**config.mk**
```make
export PLATFORM = ihp-sg13g2
export DESIGN_NAME = rx_drop_stat_sched
export DESIGN_NICKNAME = d
export VERILOG_FILES = /design/src/rtl/rx_drop_stat_pkg.sv /design/src/rtl/rx_drop_rr_sched.sv /design/src/rtl/rx_drop_stat_sched.sv
export SDC_FILE = /design/constraint.sdc
export NUM_CORES = 1
export LEC_CHECK = 0
export BUFFER_PORTS_ARGS = -buffer_cell sg13g2_buf_1
export CORE_ASPECT_RATIO = 0.5
export CORE_MARGIN = 25
export CORE_UTILIZATION = 56
export DETAILED_ROUTE_END_ITERATION = 10
export PLACE_DENSITY = 0.78
export SETUP_SLACK_MARGIN = 0.2
export SYNTH_ARGS = -nofsm -noshare
export SYNTH_HDL_FRONTEND = slang
export SYNTH_SLANG_ARGS = --single-unit
export TNS_END_PERCENT = 5
```
**constraint.sdc**
```tcl
create_clock -name clk_i -period 1.8 [get_ports clk_i]
set_clock_uncertainty 0.1 [all_clocks]
set_input_delay 0 -clock clk_i [delete_from_list [all_inputs] [get_ports clk_i]]
set_output_delay 0 -clock clk_i [all_outputs]
set_load 0.01 [all_outputs]
```
**src/rtl/rx_drop_stat_pkg.sv**
```systemverilog
// Shared types and constants for the RX drop statistics block.
package rx_drop_stat_pkg;

    localparam int DEF_CNT_W = 48;
    localparam int DEF_ACC_W = 8;

    typedef logic [DEF_CNT_W-1:0] cnt_t;
    typedef logic [DEF_ACC_W-1:0] acc_t;

    typedef enum logic {
        RUN   = 1'b0,
        CLEAR = 1'b1
    } state_t;

    localparam logic SEL_TOTAL = 1'b0;
    localparam logic SEL_DROP  = 1'b1;

endpackage

```
**src/rtl/rx_drop_rr_sched.sv**
```systemverilog
// Round-robin grant over per-port request bits; one grant per cycle, pointer kept inside.
// Latency: combinational grant; backpressure: en_i low suppresses the grant and holds the pointer.
module rx_drop_rr_sched #(
    parameter int PORTS  = 2,
    parameter int PIDX_W = 1
) (
    input  logic              clk_i,
    input  logic              rst_n_i,
    input  logic              en_i,
    input  logic [PORTS-1:0]  req_i,
    output logic [PORTS-1:0]  gnt_oh_o,
    output logic [PIDX_W-1:0] gnt_idx_o,
    output logic              gnt_vld_o
);

    logic [PIDX_W-1:0] ptr_q, ptr_d;
    logic              found;
    int                cand;

    always_comb begin
        found     = 1'b0;
        cand      = 0;
        gnt_idx_o = '0;
        for (int i = 0; i < PORTS; i++) begin
            cand = int'(ptr_q) + i;
            if (cand >= PORTS) cand = cand - PORTS;
            if (!found && req_i[cand]) begin
                found     = 1'b1;
                gnt_idx_o = PIDX_W'(cand);
            end
        end
        gnt_vld_o = en_i && found;
        gnt_oh_o  = '0;
        if (gnt_vld_o) gnt_oh_o[gnt_idx_o] = 1'b1;
    end

    always_comb begin
        ptr_d = ptr_q;
        if (gnt_vld_o) begin
            ptr_d = (gnt_idx_o == PIDX_W'(PORTS - 1)) ? '0 : gnt_idx_o + 1'b1;
        end
    end

    always_ff @(posedge clk_i or negedge rst_n_i) begin
        if (!rst_n_i) ptr_q <= '0;
        else          ptr_q <= ptr_d;
    end

endmodule

```
**src/rtl/rx_drop_stat_sched.sv**
```systemverilog
// Per-port RX frame/drop counters: accumulators flushed round-robin into one shared RMW counter memory.
// Optional RX_DROP_STAT_SNAPSHOT_EN: a total read latches that port's drop count for a coherent pair.
module rx_drop_stat_sched
    import rx_drop_stat_pkg::*;
#(
    parameter int PORTS   = 2,
    parameter int REGIONS = 1,
    parameter int CNT_W   = DEF_CNT_W,
    parameter int ACC_W   = DEF_ACC_W
) (
    input  logic                     clk_i,
    input  logic                     rst_n_i,
    input  logic [PORTS*REGIONS-1:0] ev_src_rdy_i,
    input  logic [PORTS*REGIONS-1:0] ev_eof_i,
    input  logic [PORTS*REGIONS-1:0] ev_drop_i,
    input  logic                     clr_i,
    output logic                     clr_busy_o,
    input  logic                     rd_req_i,
    input  logic [$clog2(PORTS):0]   rd_addr_i,
    output logic                     rd_ack_o,
    output logic                     rd_dvld_o,
    output logic [CNT_W-1:0]         rd_data_o,
    output logic                     acc_ovf_o
);

    localparam int PIDX_W = (PORTS > 1) ? $clog2(PORTS) : 1;
    localparam int PC_W   = $clog2(REGIONS + 1);

    state_t            state_q, state_d;
    logic [PIDX_W-1:0] clr_idx_q, clr_idx_d;
    logic              clr_we;

    logic [PC_W-1:0]   frames [PORTS];
    logic [PC_W-1:0]   drops  [PORTS];
    logic [ACC_W-1:0]  acc_tot_q [PORTS];
    logic [ACC_W-1:0]  acc_tot_d [PORTS];
    logic [ACC_W-1:0]  acc_drp_q [PORTS];
    logic [ACC_W-1:0]  acc_drp_d [PORTS];
    logic [ACC_W:0]    sum_tot   [PORTS];
    logic [ACC_W:0]    sum_drp   [PORTS];
    logic              ovf_q, ovf_d, ovf_set;

    logic [PORTS-1:0]  req, gnt_oh;
    logic [PIDX_W-1:0] gnt_idx;
    logic              gnt_vld, sched_en;

    logic              s2_vld_q;
    logic [PIDX_W-1:0] s2_port_q;
    logic [CNT_W-1:0]  s2_base_tot_q, s2_base_drp_q;
    logic [ACC_W-1:0]  s2_amt_tot_q, s2_amt_drp_q;
    logic [CNT_W-1:0]  s2_sum_tot, s2_sum_drp;
    logic              s2_we, s1_fwd;
    logic [CNT_W-1:0]  s1_tot, s1_drp;

    logic [CNT_W-1:0]  mem_tot [PORTS];
    logic [CNT_W-1:0]  mem_drp [PORTS];

    logic [PIDX_W-1:0] rd_port;
    logic              rd_sel;
    logic [CNT_W-1:0]  rd_data_d, rd_data_q;
    logic              rd_dvld_q;

    always_comb begin
        for (int p = 0; p < PORTS; p++) begin
            frames[p] = '0;
            drops[p]  = '0;
            for (int r = 0; r < REGIONS; r++) begin
                frames[p] = frames[p] + PC_W'(ev_src_rdy_i[p*REGIONS+r] & ev_eof_i[p*REGIONS+r]);
                drops[p]  = drops[p]  + PC_W'(ev_src_rdy_i[p*REGIONS+r] & ev_eof_i[p*REGIONS+r]
                                              & ev_drop_i[p*REGIONS+r]);
            end
        end
    end

    // A granted port hands its pending amount to S1 and restarts from this cycle's events.
    always_comb begin
        ovf_set = 1'b0;
        for (int p = 0; p < PORTS; p++) begin
            sum_tot[p] = {1'b0, (gnt_oh[p] ? '0 : acc_tot_q[p])} + (ACC_W+1)'(frames[p]);
            sum_drp[p] = {1'b0, (gnt_oh[p] ? '0 : acc_drp_q[p])} + (ACC_W+1)'(drops[p]);
            acc_tot_d[p] = sum_tot[p][ACC_W] ? '1 : sum_tot[p][ACC_W-1:0];
            acc_drp_d[p] = sum_drp[p][ACC_W] ? '1 : sum_drp[p][ACC_W-1:0];
            if (sum_tot[p][ACC_W] || sum_drp[p][ACC_W]) ovf_set = 1'b1;
            req[p] = (acc_tot_q[p] != '0) || (acc_drp_q[p] != '0);
        end
        ovf_d = ovf_set || (ovf_q && !clr_i);
    end

    always_comb begin
        state_d   = state_q;
        clr_idx_d = clr_idx_q;
        clr_we    = 1'b0;
        case (state_q)
            RUN: begin
                if (clr_i) begin
                    state_d   = CLEAR;
                    clr_idx_d = '0;
                end
            end
            CLEAR: begin
                clr_we = 1'b1;
                if (clr_i) begin
                    clr_idx_d = '0;
                end else if (clr_idx_q == PIDX_W'(PORTS - 1)) begin
                    state_d = RUN;
                end else begin
                    clr_idx_d = clr_idx_q + 1'b1;
                end
            end
            default: state_d = RUN;
        endcase
    end

    assign sched_en = (state_q == RUN) && !clr_i;

    rx_drop_rr_sched #(
        .PORTS  (PORTS),
        .PIDX_W (PIDX_W)
    ) u_sched (
        .clk_i     (clk_i),
        .rst_n_i   (rst_n_i),
        .en_i      (sched_en),
        .req_i     (req),
        .gnt_oh_o  (gnt_oh),
        .gnt_idx_o (gnt_idx),
        .gnt_vld_o (gnt_vld)
    );

    // An S2 still in flight when the sweep starts is dropped; the sweep owns the write port.
    assign s2_we      = s2_vld_q && (state_q == RUN);
    assign s2_sum_tot = s2_base_tot_q + CNT_W'(s2_amt_tot_q);
    assign s2_sum_drp = s2_base_drp_q + CNT_W'(s2_amt_drp_q);
    assign s1_fwd     = s2_we && (s2_port_q == gnt_idx);
    assign s1_tot     = s1_fwd ? s2_sum_tot : mem_tot[gnt_idx];
    assign s1_drp     = s1_fwd ? s2_sum_drp : mem_drp[gnt_idx];

    always_ff @(posedge clk_i) begin
        if (clr_we) begin
            mem_tot[clr_idx_q] <= '0;
            mem_drp[clr_idx_q] <= '0;
        end else if (s2_we) begin
            mem_tot[s2_port_q] <= s2_sum_tot;
            mem_drp[s2_port_q] <= s2_sum_drp;
        end
    end

    assign rd_port  = PIDX_W'(rd_addr_i >> 1);
    assign rd_sel   = rd_addr_i[0];
    assign rd_ack_o = rd_req_i && (state_q == RUN) && !clr_i;

`ifdef RX_DROP_STAT_SNAPSHOT_EN
    logic [CNT_W-1:0]  snap_q;
    logic [PIDX_W-1:0] snap_port_q;
    logic              snap_vld_q;
    logic              snap_hit;

    assign snap_hit  = snap_vld_q && (snap_port_q == rd_port) && (rd_sel == SEL_DROP);
    assign rd_data_d = snap_hit ? snap_q
                     : ((rd_sel == SEL_DROP) ? mem_drp[rd_port] : mem_tot[rd_port]);

    always_ff @(posedge clk_i or negedge rst_n_i) begin
        if (!rst_n_i) begin
            snap_q      <= '0;
            snap_port_q <= '0;
            snap_vld_q  <= 1'b0;
        end else if (clr_i) begin
            snap_vld_q  <= 1'b0;
        end else if (rd_ack_o) begin
            if (rd_sel == SEL_TOTAL) begin
                snap_q      <= mem_drp[rd_port];
                snap_port_q <= rd_port;
                snap_vld_q  <= 1'b1;
            end else if (snap_hit) begin
                snap_vld_q  <= 1'b0;
            end
        end
    end
`else
    assign rd_data_d = (rd_sel == SEL_DROP) ? mem_drp[rd_port] : mem_tot[rd_port];
`endif

    always_ff @(posedge clk_i or negedge rst_n_i) begin
        if (!rst_n_i) begin
            state_q       <= RUN;
            clr_idx_q     <= '0;
            ovf_q         <= 1'b0;
            s2_vld_q      <= 1'b0;
            s2_port_q     <= '0;
            s2_base_tot_q <= '0;
            s2_base_drp_q <= '0;
            s2_amt_tot_q  <= '0;
            s2_amt_drp_q  <= '0;
            rd_dvld_q     <= 1'b0;
            rd_data_q     <= '0;
            for (int p = 0; p < PORTS; p++) begin
                acc_tot_q[p] <= '0;
                acc_drp_q[p] <= '0;
            end
        end else begin
            state_q   <= state_d;
            clr_idx_q <= clr_idx_d;
            ovf_q     <= ovf_d;
            s2_vld_q  <= gnt_vld;
            if (gnt_vld) begin
                s2_port_q     <= gnt_idx;
                s2_base_tot_q <= s1_tot;
                s2_base_drp_q <= s1_drp;
                s2_amt_tot_q  <= acc_tot_q[gnt_idx];
                s2_amt_drp_q  <= acc_drp_q[gnt_idx];
            end
            rd_dvld_q <= rd_ack_o;
            if (rd_ack_o) rd_data_q <= rd_data_d;
            for (int p = 0; p < PORTS; p++) begin
                acc_tot_q[p] <= acc_tot_d[p];
                acc_drp_q[p] <= acc_drp_d[p];
            end
        end
    end

    assign clr_busy_o = (state_q == CLEAR);
    assign rd_dvld_o  = rd_dvld_q;
    assign rd_data_o  = rd_data_q;
    assign acc_ovf_o  = ovf_q;

endmodule

```
==> results.cfg, run 1 <==
[status]
outcome = finished with violations
violations = negative setup slack

[worst_setup_path]
crit_required_ns = 1.85
end_kind = flop
critPathKind = flop to flop
cp.arrival_ns = 2.01
crit_fanout = 8
start_kind = flop

[logic_synthesis]
synth_warnings = 1
synth_top_area_frac = 0.4625
yosys-top-cells-area = dfrbpq_1 (46%), o21ai_1 (7.5%), mux2_1 (6.4%)
synthCells = 2509
ys_seq_area_frac = 0.4625
ys.flop_type = dfrbpq_1
synth_top_cell_by_area = dfrbpq_1
ys_ff_latch = 391
synth.distinct_cells = 38
postSynthAreaPerCell_um2 = 16.51
syn_area_mm2 = 0.04142

[timing]
fin_crit_ns = 1.957
setup_viol = 164
slew_headroom = 0.8157
post-route-period-util = 1.087
drv_slew = 0
rsz0062_at_grt = true
tightest_slew_ns = 0.4621
setup_tns_ns = -10.92
hold_viol_final = 0
fmax_mhz = 510.9
setup_slack_ns = -0.1573
drv_fanout = 0

[cts]
h-tree-depth = 3
clockBufferDepth = 3
clk_pin_slew_worst_paths_ns = 0.02
cts_buffers = 58
clk_latency_ns = 0.29
clock_sinks = 391
cts_tree = done
cts_root_buf = buf_16

[pwr]
peakVddDrop_uv = 16820
p_per_area_mw_per_mm2 = 491.4
leakage_nw = 1788

[detailed_routing]
drt-total-wl_um = 92850
drc = 0
drt_iter0_drc = 1426
highest_layer = Metal5
viasPerCell = 6.656
wl_metal4_um = 5591
wl_metal3_um = 40800
routed-via-count = 20468
metal2_length_um = 46370
post_drt_wl_per_cell_um = 30.19
drtPass1Iterations = 5
drtAntennaViolNets = 0

[grt]
overflow = 0
grt_pass1_wl_um = 141100
antenna_found_initial = 0
grt_max_degree = 9
grt_use_total = 0.1108
first_global_vias = 20081

[finish]
fin_nets = 3081
drive_gt1_frac = 0.1382
area_growth_pct = 22.13
antenna_cells = 0

[die]
fp-row-count = 50
initial_core_util = 0.5707
dieArea_mm2 = 0.1053
num_tap_cells = 0
die_h_um = 242.3
core_area_mm2 = 0.07258
die_w_um = 434.6
ioPinCount = 64

[placed_design]
gp_congestion = 0.4840
port_buffers = 63
place_ws_ns = -0.2316
dp.final_hpwl_um = 68200

[min_path]
hold_class = input port to flop

[run]
maxCapViolCount = 0
==> cells in the mapped netlist (all sizes together) (58+ instances only) <==
| master | instances |
|---|---|
| nor2 | 91 |
| nand2 | 326 |
| a22oi | 58 |
| o21ai | 343 |
| nand4 | 77 |
| inv | 76 |
| nand3 | 104 |
| xnor2 | 67 |
| buf | 346 |
| a21oi | 120 |
| dfrbpq | 391 |
| mux2 | 146 |
==> cell families (layout without fill, tap and decap cells) <==
logic type | after synthesis | count (layout) | synth area share
AOI/OAI and AO/OA | 560 | 560 | 0.1292
and+or+nand+nor | 850 | 850 | 0.1858
xor gates and xnor gates | 91 | 91 | 0.03189
muxes | 194 | 194 | 0.1081
buffers and inverters | 422 | 797 | 0.08240
DFF | 391 | 391 | 0.4625
other | 1 | 192 | 0.0001752
==> worst max-delay path, stage by stage, from the launching register on <==
cell and delay [ns]:
dfrbpq_2 0.19, buf_1 0.07, nand3_1 0.04, o21ai_1 0.10, or4_1 0.18, a221oi_1 0.30, buf_8 0.18, buf_8 0.08
a21oi_2 0.10, buf_8 0.12, a21oi_1 0.10, o21ai_1 0.14, o21ai_1 0.11
==> flip-flops by register name, indices dropped and copies added (netlist names), 8 cells and up <==
signal         count
acc_tot_q         16
s2_base_tot_q     48
mem_tot           96
rd_data_o         48
s2_base_drp_q     48
mem_drp           96
s2_amt_drp_q       8
acc_drp_q         16
s2_amt_tot_q       8
==> metal layers <==
layer / global-route usage / vias up
Metal4: 0.004339 / 16
Metal5: 0 / -
Metal2: 0.2708 / 9547
Metal1: - / 10005
Metal3: 0.1781 / 900
==> repair_timing <==
item	in CTS	in global routing
pin swaps	102	92
setup buffers	28	24
hold buffers	11	0
endpoints found under the hold margin	13	0
gates resized for setup	147	109
setup endpoints to repair	312	331
==> cell usage in the layout (no fill, tap or decap), drive strengths merged, types with 23 or more instances in the layout <==
| cell type | n |
|---|---|
| inv | 77 |
| nor3 | 53 |
| buf | 709 |
| xor2 | 24 |
| nand3 | 104 |
| a22oi | 58 |
| a21oi | 120 |
| dfrbpq | 391 |
| and2 | 47 |
| xnor2 | 67 |
| nand4 | 77 |
| nor2 | 91 |
| nor4 | 36 |
| mux4 | 48 |
| o21ai | 343 |
| and3 | 23 |
| nand2 | 326 |
| a21o | 34 |
| tiehi | 192 |
| mux2 | 146 |
==> per-stage QoR <==
| step | hold WS [ns] | std cells | total power, mW | instance area, um2 | util |
|---|---|---|---|---|---|
| final | 0.06115 | 3075 | 24.86 | 50590 | 0.6970 |
| after global routing | 0.03416 | 3075 | 25.45 | 50590 | 0.6970 |
| after CTS | 0.002345 | 3051 | 24.63 | 49750 | 0.6855 |
| after detailed placement | 0.1362 | 2946 | 16.31 | 45410 | 0.6258 |
| after global placement | 0.1376 | 2943 | 16.21 | 45390 | 0.6255 |
| after floorplan | -0.002992 | 2700 | 14.96 | 42970 | - |
==> area by class of cell <==
cell class | count | area [um2]
fillers | 3073 | 21990
multi-input cells | 1695 | 19390
flip-flops and latches | 391 | 19190
repair buffers | 655 | 7249
clock buffers | 65 | 2948
tie cells | 192 | 1393
inverters | 76 | 419.1
clock inverters | 1 | 5.443
==> power breakdown <==
part / internal, mW / switching (mW)
Clock: 5.24 / 2.72
Sequential: 12.3 / 0.214
Combinational: 2.19 / 2.17
Total: 19.8 / 5.10
==> path summary, 6_finish.rpt <==
check / from / to / slack (ns) / cells past startpoint
min in group asynchronous: rst_n_i / s2_base_tot_q[46] / 0.08 / 1
max: s2_base_drp_q[3] / mem_drp[1][20] / -0.16 / 12
min: ev_eof_i[1] / acc_drp_q[2] / 0.06 / 5
max reg2reg: s2_base_drp_q[3] / mem_drp[1][20] / -0.16 / 12
min reg2reg: mem_drp[1][33] / mem_drp[1][33] / 0.19 / 2
max in group asynchronous: rst_n_i / s2_amt_drp_q[4] / 0.43 / 6
Note: power is estimated with default switching activity, not from simulation.
==> run 2: changes to the inputs <==
Settings changed: CORE_UTILIZATION 56 to 62, PLACE_DENSITY 0.78 to 0.82.
Clock period 1.8 ns to 2.1 ns, I/O delays scaled along.
==> results.cfg, run 2 (synthesized netlist as in run 1, its figures left out) <==
[worst_setup_path]
critPathKind = flop to flop
crit_slowest_cell = or2_2
crit_chain = and4_1 > and4_1 > nand4_1 > or2_2 > nor3_2 > nand3b_1 > buf_1 > or4_1 > nand4_1
reg2regPathDepth = 9
r2r_start = s2_base_tot_q[25]
slowest_delay_ns = 0.24
timing.rr.end = s2_base_tot_q[47]
start_kind = flop
crit_fanout = 5
end_kind = flop
crit_required_ns = 2.16
cp.arrival_ns = 2.01
r2r_slack_ns = 0.15

[finish]
utilization = 0.7321
final_common_cell = buf_1
fin_nets = 2931
nFillCells = 2618
antenna_cells = 0
final_cell_area_mm2 = 0.04744
area_growth_pct = 14.54
reg.largest.list = mem_drp: 96 flops, mem_tot: 96 flops
layout_common_cells = buf_1 (384), dfrbpq_1 (370), o21ai_1 (343), nand2_1 (317), tiehi (192)
drive_gt1_frac = 0.09094

[timing]
hold_viol_final = 0
rsz0062_at_grt = true
fin_crit_ns = 1.951
post-route-period-util = 0.9291
fin_hold_ws_ns = 0.04194
slew_headroom = 0.8281
drv_slew = 0
fmax_mhz = 512.5
setup_viol = 0
setup_slack_ns = 0.1488
tightest_slew_ns = 0.4310
drv_fanout = 0

[detailed_routing]
routed-via-count = 20003
drt-total-wl_um = 88470
wl_metal3_um = 39180
drt_iter0_drc = 1429
drtPass1Iterations = 5
drtAntennaViolNets = 0
highest_layer = Metal5
wl_metal4_um = 5272
post_drt_wl_per_cell_um = 30.25
viasPerCell = 6.839
metal2_length_um = 43780
drc = 0

[die]
ioPinCount = 64
dieArea_mm2 = 0.09672
num_tap_cells = 0
initial_core_util = 0.6391
core_area_mm2 = 0.06481
die_h_um = 232.8
fp-row-count = 47
die_w_um = 415.5

[cts]
clk_latency_ns = 0.29
h-tree-depth = 3
clock_sinks = 391
cts_tree = done
cts_buffers = 58
clockBufferDepth = 3
cts_root_buf = buf_16
clk_pin_slew_worst_paths_ns = 0.03

[placed_design]
place_ws_ns = -0.01777
dp.final_hpwl_um = 64600
port_buffers = 63
dpl-instance-area_mm2 = 0.04330
gp_congestion = 0.4932

[min_path]
whs_path_depth = 5
hold_class = input port to flop
hold_path_startpoint = ev_eof_i[0]
hold_end = acc_drp_q[10]

[pwr]
p_per_area_mw_per_mm2 = 434.0
leakage_nw = 1431
peakVddDrop_uv = 8101

[grt]
grt_pass1_wl_um = 135300
grt_use_total = 0.1149
first_global_vias = 19470
overflow = 0
antenna_found_initial = 0
grt_max_degree = 9

[run]
maxCapViolCount = 0

[status]
outcome = complete, no violations
-- run 2: layout make-up --
cell class,count,area (um2),area share
sequential,391,19190,0.4045
timing repair buffer,505,4396,0.09266
inverter,76,415.5,0.008758
clock inverter,1,5.443,0.0001147
clock buffer,65,2948,0.06214
multi-input combinational,1695,19090,0.4024
tie,192,1393,0.02937
-- run 2: worst max-delay path: cells and delay by family (launching register included) --
family / cells / cell delay (ns)
buffers and inverters: 1 / 0.11
flip-flops: 1 / 0.22
AND/OR/NAND/NOR: 8 / 1.39
-- run 2: repair_timing --
action,in CTS,in global routing
endpoints found under the hold margin,16,0
setup buffers,15,50
endpoints found under the setup margin,256,305
hold buffers,9,0
pin swaps,14,54
resized for setup,46,86
-- run 2: worst max path at each step --
| stage | from | to | depth (start not counted) |
|---|---|---|---|
| after floorplan | s2_base_drp_q[11] | mem_drp[0][46] | 13 |
| after global placement | acc_drp_q[10] | s2_base_tot_q[37] | 10 |
| after detailed placement | acc_drp_q[10] | s2_base_tot_q[37] | 10 |
| after CTS | s2_vld_q | mem_tot[1][21] | 9 |
| after global routing | s2_base_tot_q[1] | mem_tot[0][43] | 12 |
| final | s2_base_tot_q[25] | s2_base_tot_q[47] | 9 |
-- run 2: through the flow --
| stage | total power [mW] | std cells | setup TNS [ns] |
|---|---|---|---|
| after floorplan | 12.79 | 2700 | 0 |
| after global placement | 13.52 | 2785 | 0 |
| after detailed placement | 13.57 | 2785 | -0.03695 |
| after CTS | 20.38 | 2875 | 0 |
| after global routing | 21.08 | 2925 | 0 |
| final | 20.59 | 2925 | 0 |
-- run 2: where the power goes --
part,switching (mW),total (mW),internal [mW]
registers,0.208,10.8,10.6
logic,1.70,3.02,1.32
clock network,2.30,6.80,4.50
-- run 2: routing by layer --
| layer | GRT usage | up-vias |
|---|---|---|
| Metal1 | - | 9705 |
| Metal2 | 0.2767 | 9356 |
| Metal4 | 0.004343 | 26 |
| Metal3 | 0.1869 | 916 |
| Metal5 | 0.0005626 | - |
==> run 3: changes to the inputs <==
Settings changed: CORE_UTILIZATION 62 to 60, PLACE_DENSITY 0.82 to 0.8.
==> results.cfg, run 3 (synthesized netlist as in run 1, its figures left out) <==
[status]
outcome = complete, no violations

[cts]
cts_root_buf = buf_16
h-tree-depth = 3
clk_pin_slew_worst_paths_ns = 0.03
clockBufferDepth = 3
cts_tree = done
clk_latency_ns = 0.29
clock_sinks = 391
cts_buffers = 58

[finish]
drive_gt1_frac = 0.08519
multi_input_area_mm2 = 0.01903
utilization = 0.7098
final_common_cell = buf_1
reg.largest.list = mem_drp: 96 flops, mem_tot: 96 flops
antenna_cells = 0
fin_nets = 2964
nFillCells = 2911
area_growth_pct = 15.36
layout_common_cells = buf_1 (415), dfrbpq_1 (371), o21ai_1 (343), nand2_1 (321), tiehi (192)
seq_area_mm2 = 0.01919

[worst_setup_path]
timing.rr.end = s2_base_tot_q[46]
crit_chain = nor4_2 > and4_1 > o21ai_1 > buf_8 > mux2_1 > buf_8 > buf_1 > nor3_1 > nand3b_1 > a21oi_1 > a21o_1
slowest_delay_ns = 0.23
r2r_start = acc_tot_q[13]
critPathKind = flop to flop
crit_required_ns = 2.17
end_kind = flop
start_kind = flop
r2r_slack_ns = 0.06
crit_top_cell = buf_8
crit_fanout = 8
crit_slowest_cell = nor4_2
cp.arrival_ns = 2.11
reg2regPathDepth = 11

[pwr]
p_per_area_mw_per_mm2 = 430.3
power.total_mw = 20.56
peakVddDrop_uv = 7045
leakage_nw = 1550

[detailed_routing]
post_drt_wl_per_cell_um = 29.64
drt-total-wl_um = 87660
viasPerCell = 6.678
drt_iter0_drc = 1404
drtPass1Iterations = 5
drtAntennaViolNets = 0
drc = 0
routed-via-count = 19753

[placed_design]
place_ws_ns = -0.1521
gp_congestion = 0.4755
dp.final_hpwl_um = 64440
port_buffers = 63

[timing]
slew_headroom = 0.8349
drv_fanout = 0
rsz0062_at_grt = true
tightest_slew_ns = 0.4139
fin_hold_ws_ns = 0.04871
setup_tns_ns = 0
fmax_mhz = 490.6
post-route-period-util = 0.9707
drv_slew = 0
hold_viol_final = 0
setup_slack_ns = 0.06154
fin_crit_ns = 2.038
setup_viol = 0

[grt]
first_global_vias = 19064
grt_max_degree = 9
grt_use_total = 0.1100
grt_pass1_wl_um = 132800
overflow = 0
antenna_found_initial = 0

[die]
fp-row-count = 48
die_h_um = 235.8
initial_core_util = 0.6153
ioPinCount = 64
die_w_um = 421.6
core_area_mm2 = 0.06732
dieArea_mm2 = 0.09940
num_tap_cells = 0

[min_path]
hold_class = input port to asynchronous set/reset pin

[run]
maxCapViolCount = 0
## run 3: cell types whose count changed in the layout (fill, tap and decap cells not counted), moves of 6 or more
cell and delta:
buf_1 +31, buf_2 -9, a21oi_1 +6, a21oi_2 -6
## run 3: stage by stage
step / instance area, um2 / instances
2_1_floorplan: 42810 / 2700
4_1_cts: 46880 / 2890
6_report: 47780 / 2958
3_3_place_gp: 43560 / 2803
5_1_grt: 47780 / 2958
3_5_place_dp: 43560 / 2804
## run 3: report_power, final
group          internal (mW)  total [mW]  switching, mW
sequential              10.6        10.8          0.192
clock                   4.50        6.81           2.31
combinational           1.33        2.99           1.67
total                   16.4        20.6           4.17
## run 3: worst max path at each step
| stage | startpoint | cells past startpoint | end |
|---|---|---|---|
| after floorplan | s2_base_drp_q[11] | 13 | mem_drp[0][46] |
| after global placement | acc_tot_q[4] | 9 | s2_base_drp_q[19] |
| after detailed placement | acc_tot_q[4] | 9 | s2_base_tot_q[19] |
| after CTS | s2_amt_drp_q[2] | 11 | mem_drp[0][17] |
| after global routing | acc_tot_q[13] | 11 | s2_base_tot_q[46] |
| final | acc_tot_q[13] | 11 | s2_base_tot_q[46] |
## run 3: area by class of cell
type | instances | area share
Multi-Input combinational cell | 1695 | 0.3983
Clock inverter | 1 | 0.0001139
Clock buffer | 65 | 0.06170
Tie cell | 192 | 0.02916
Timing Repair Buffer | 538 | 0.1005
Inverter | 76 | 0.008657
Sequential cell | 391 | 0.4016
## run 3: worst max-delay path: cells and delay by family (launching register included)
kind | cells | cell delay (ns)
compound gates | 3 | 0.29
buf+inv | 3 | 0.38
flops | 1 | 0.18
mux | 1 | 0.16
simple gates | 4 | 0.80
## run 3: what timing repair did
action,4_1_cts,5_1_grt
setup buffers,9,68
hold buffers,11,0
pin swaps,5,56
gates cloned,0,0
endpoints found under the setup margin,257,277
endpoints found under the hold margin,15,0
gates resized for setup,17,84
## run 3: metal layers
layer | share of wire | global-route usage | vias to the layer above | routed length, um
Metal5 | 0.0023 | 0.0008503 | - | 204
Metal4 | 0.055 | 0.004753 | 13 | 4785
Metal3 | 0.44 | 0.1790 | 795 | 38940
Metal2 | 0.50 | 0.2649 | 9157 | 43730
Metal1 | - | - | 9788 | -
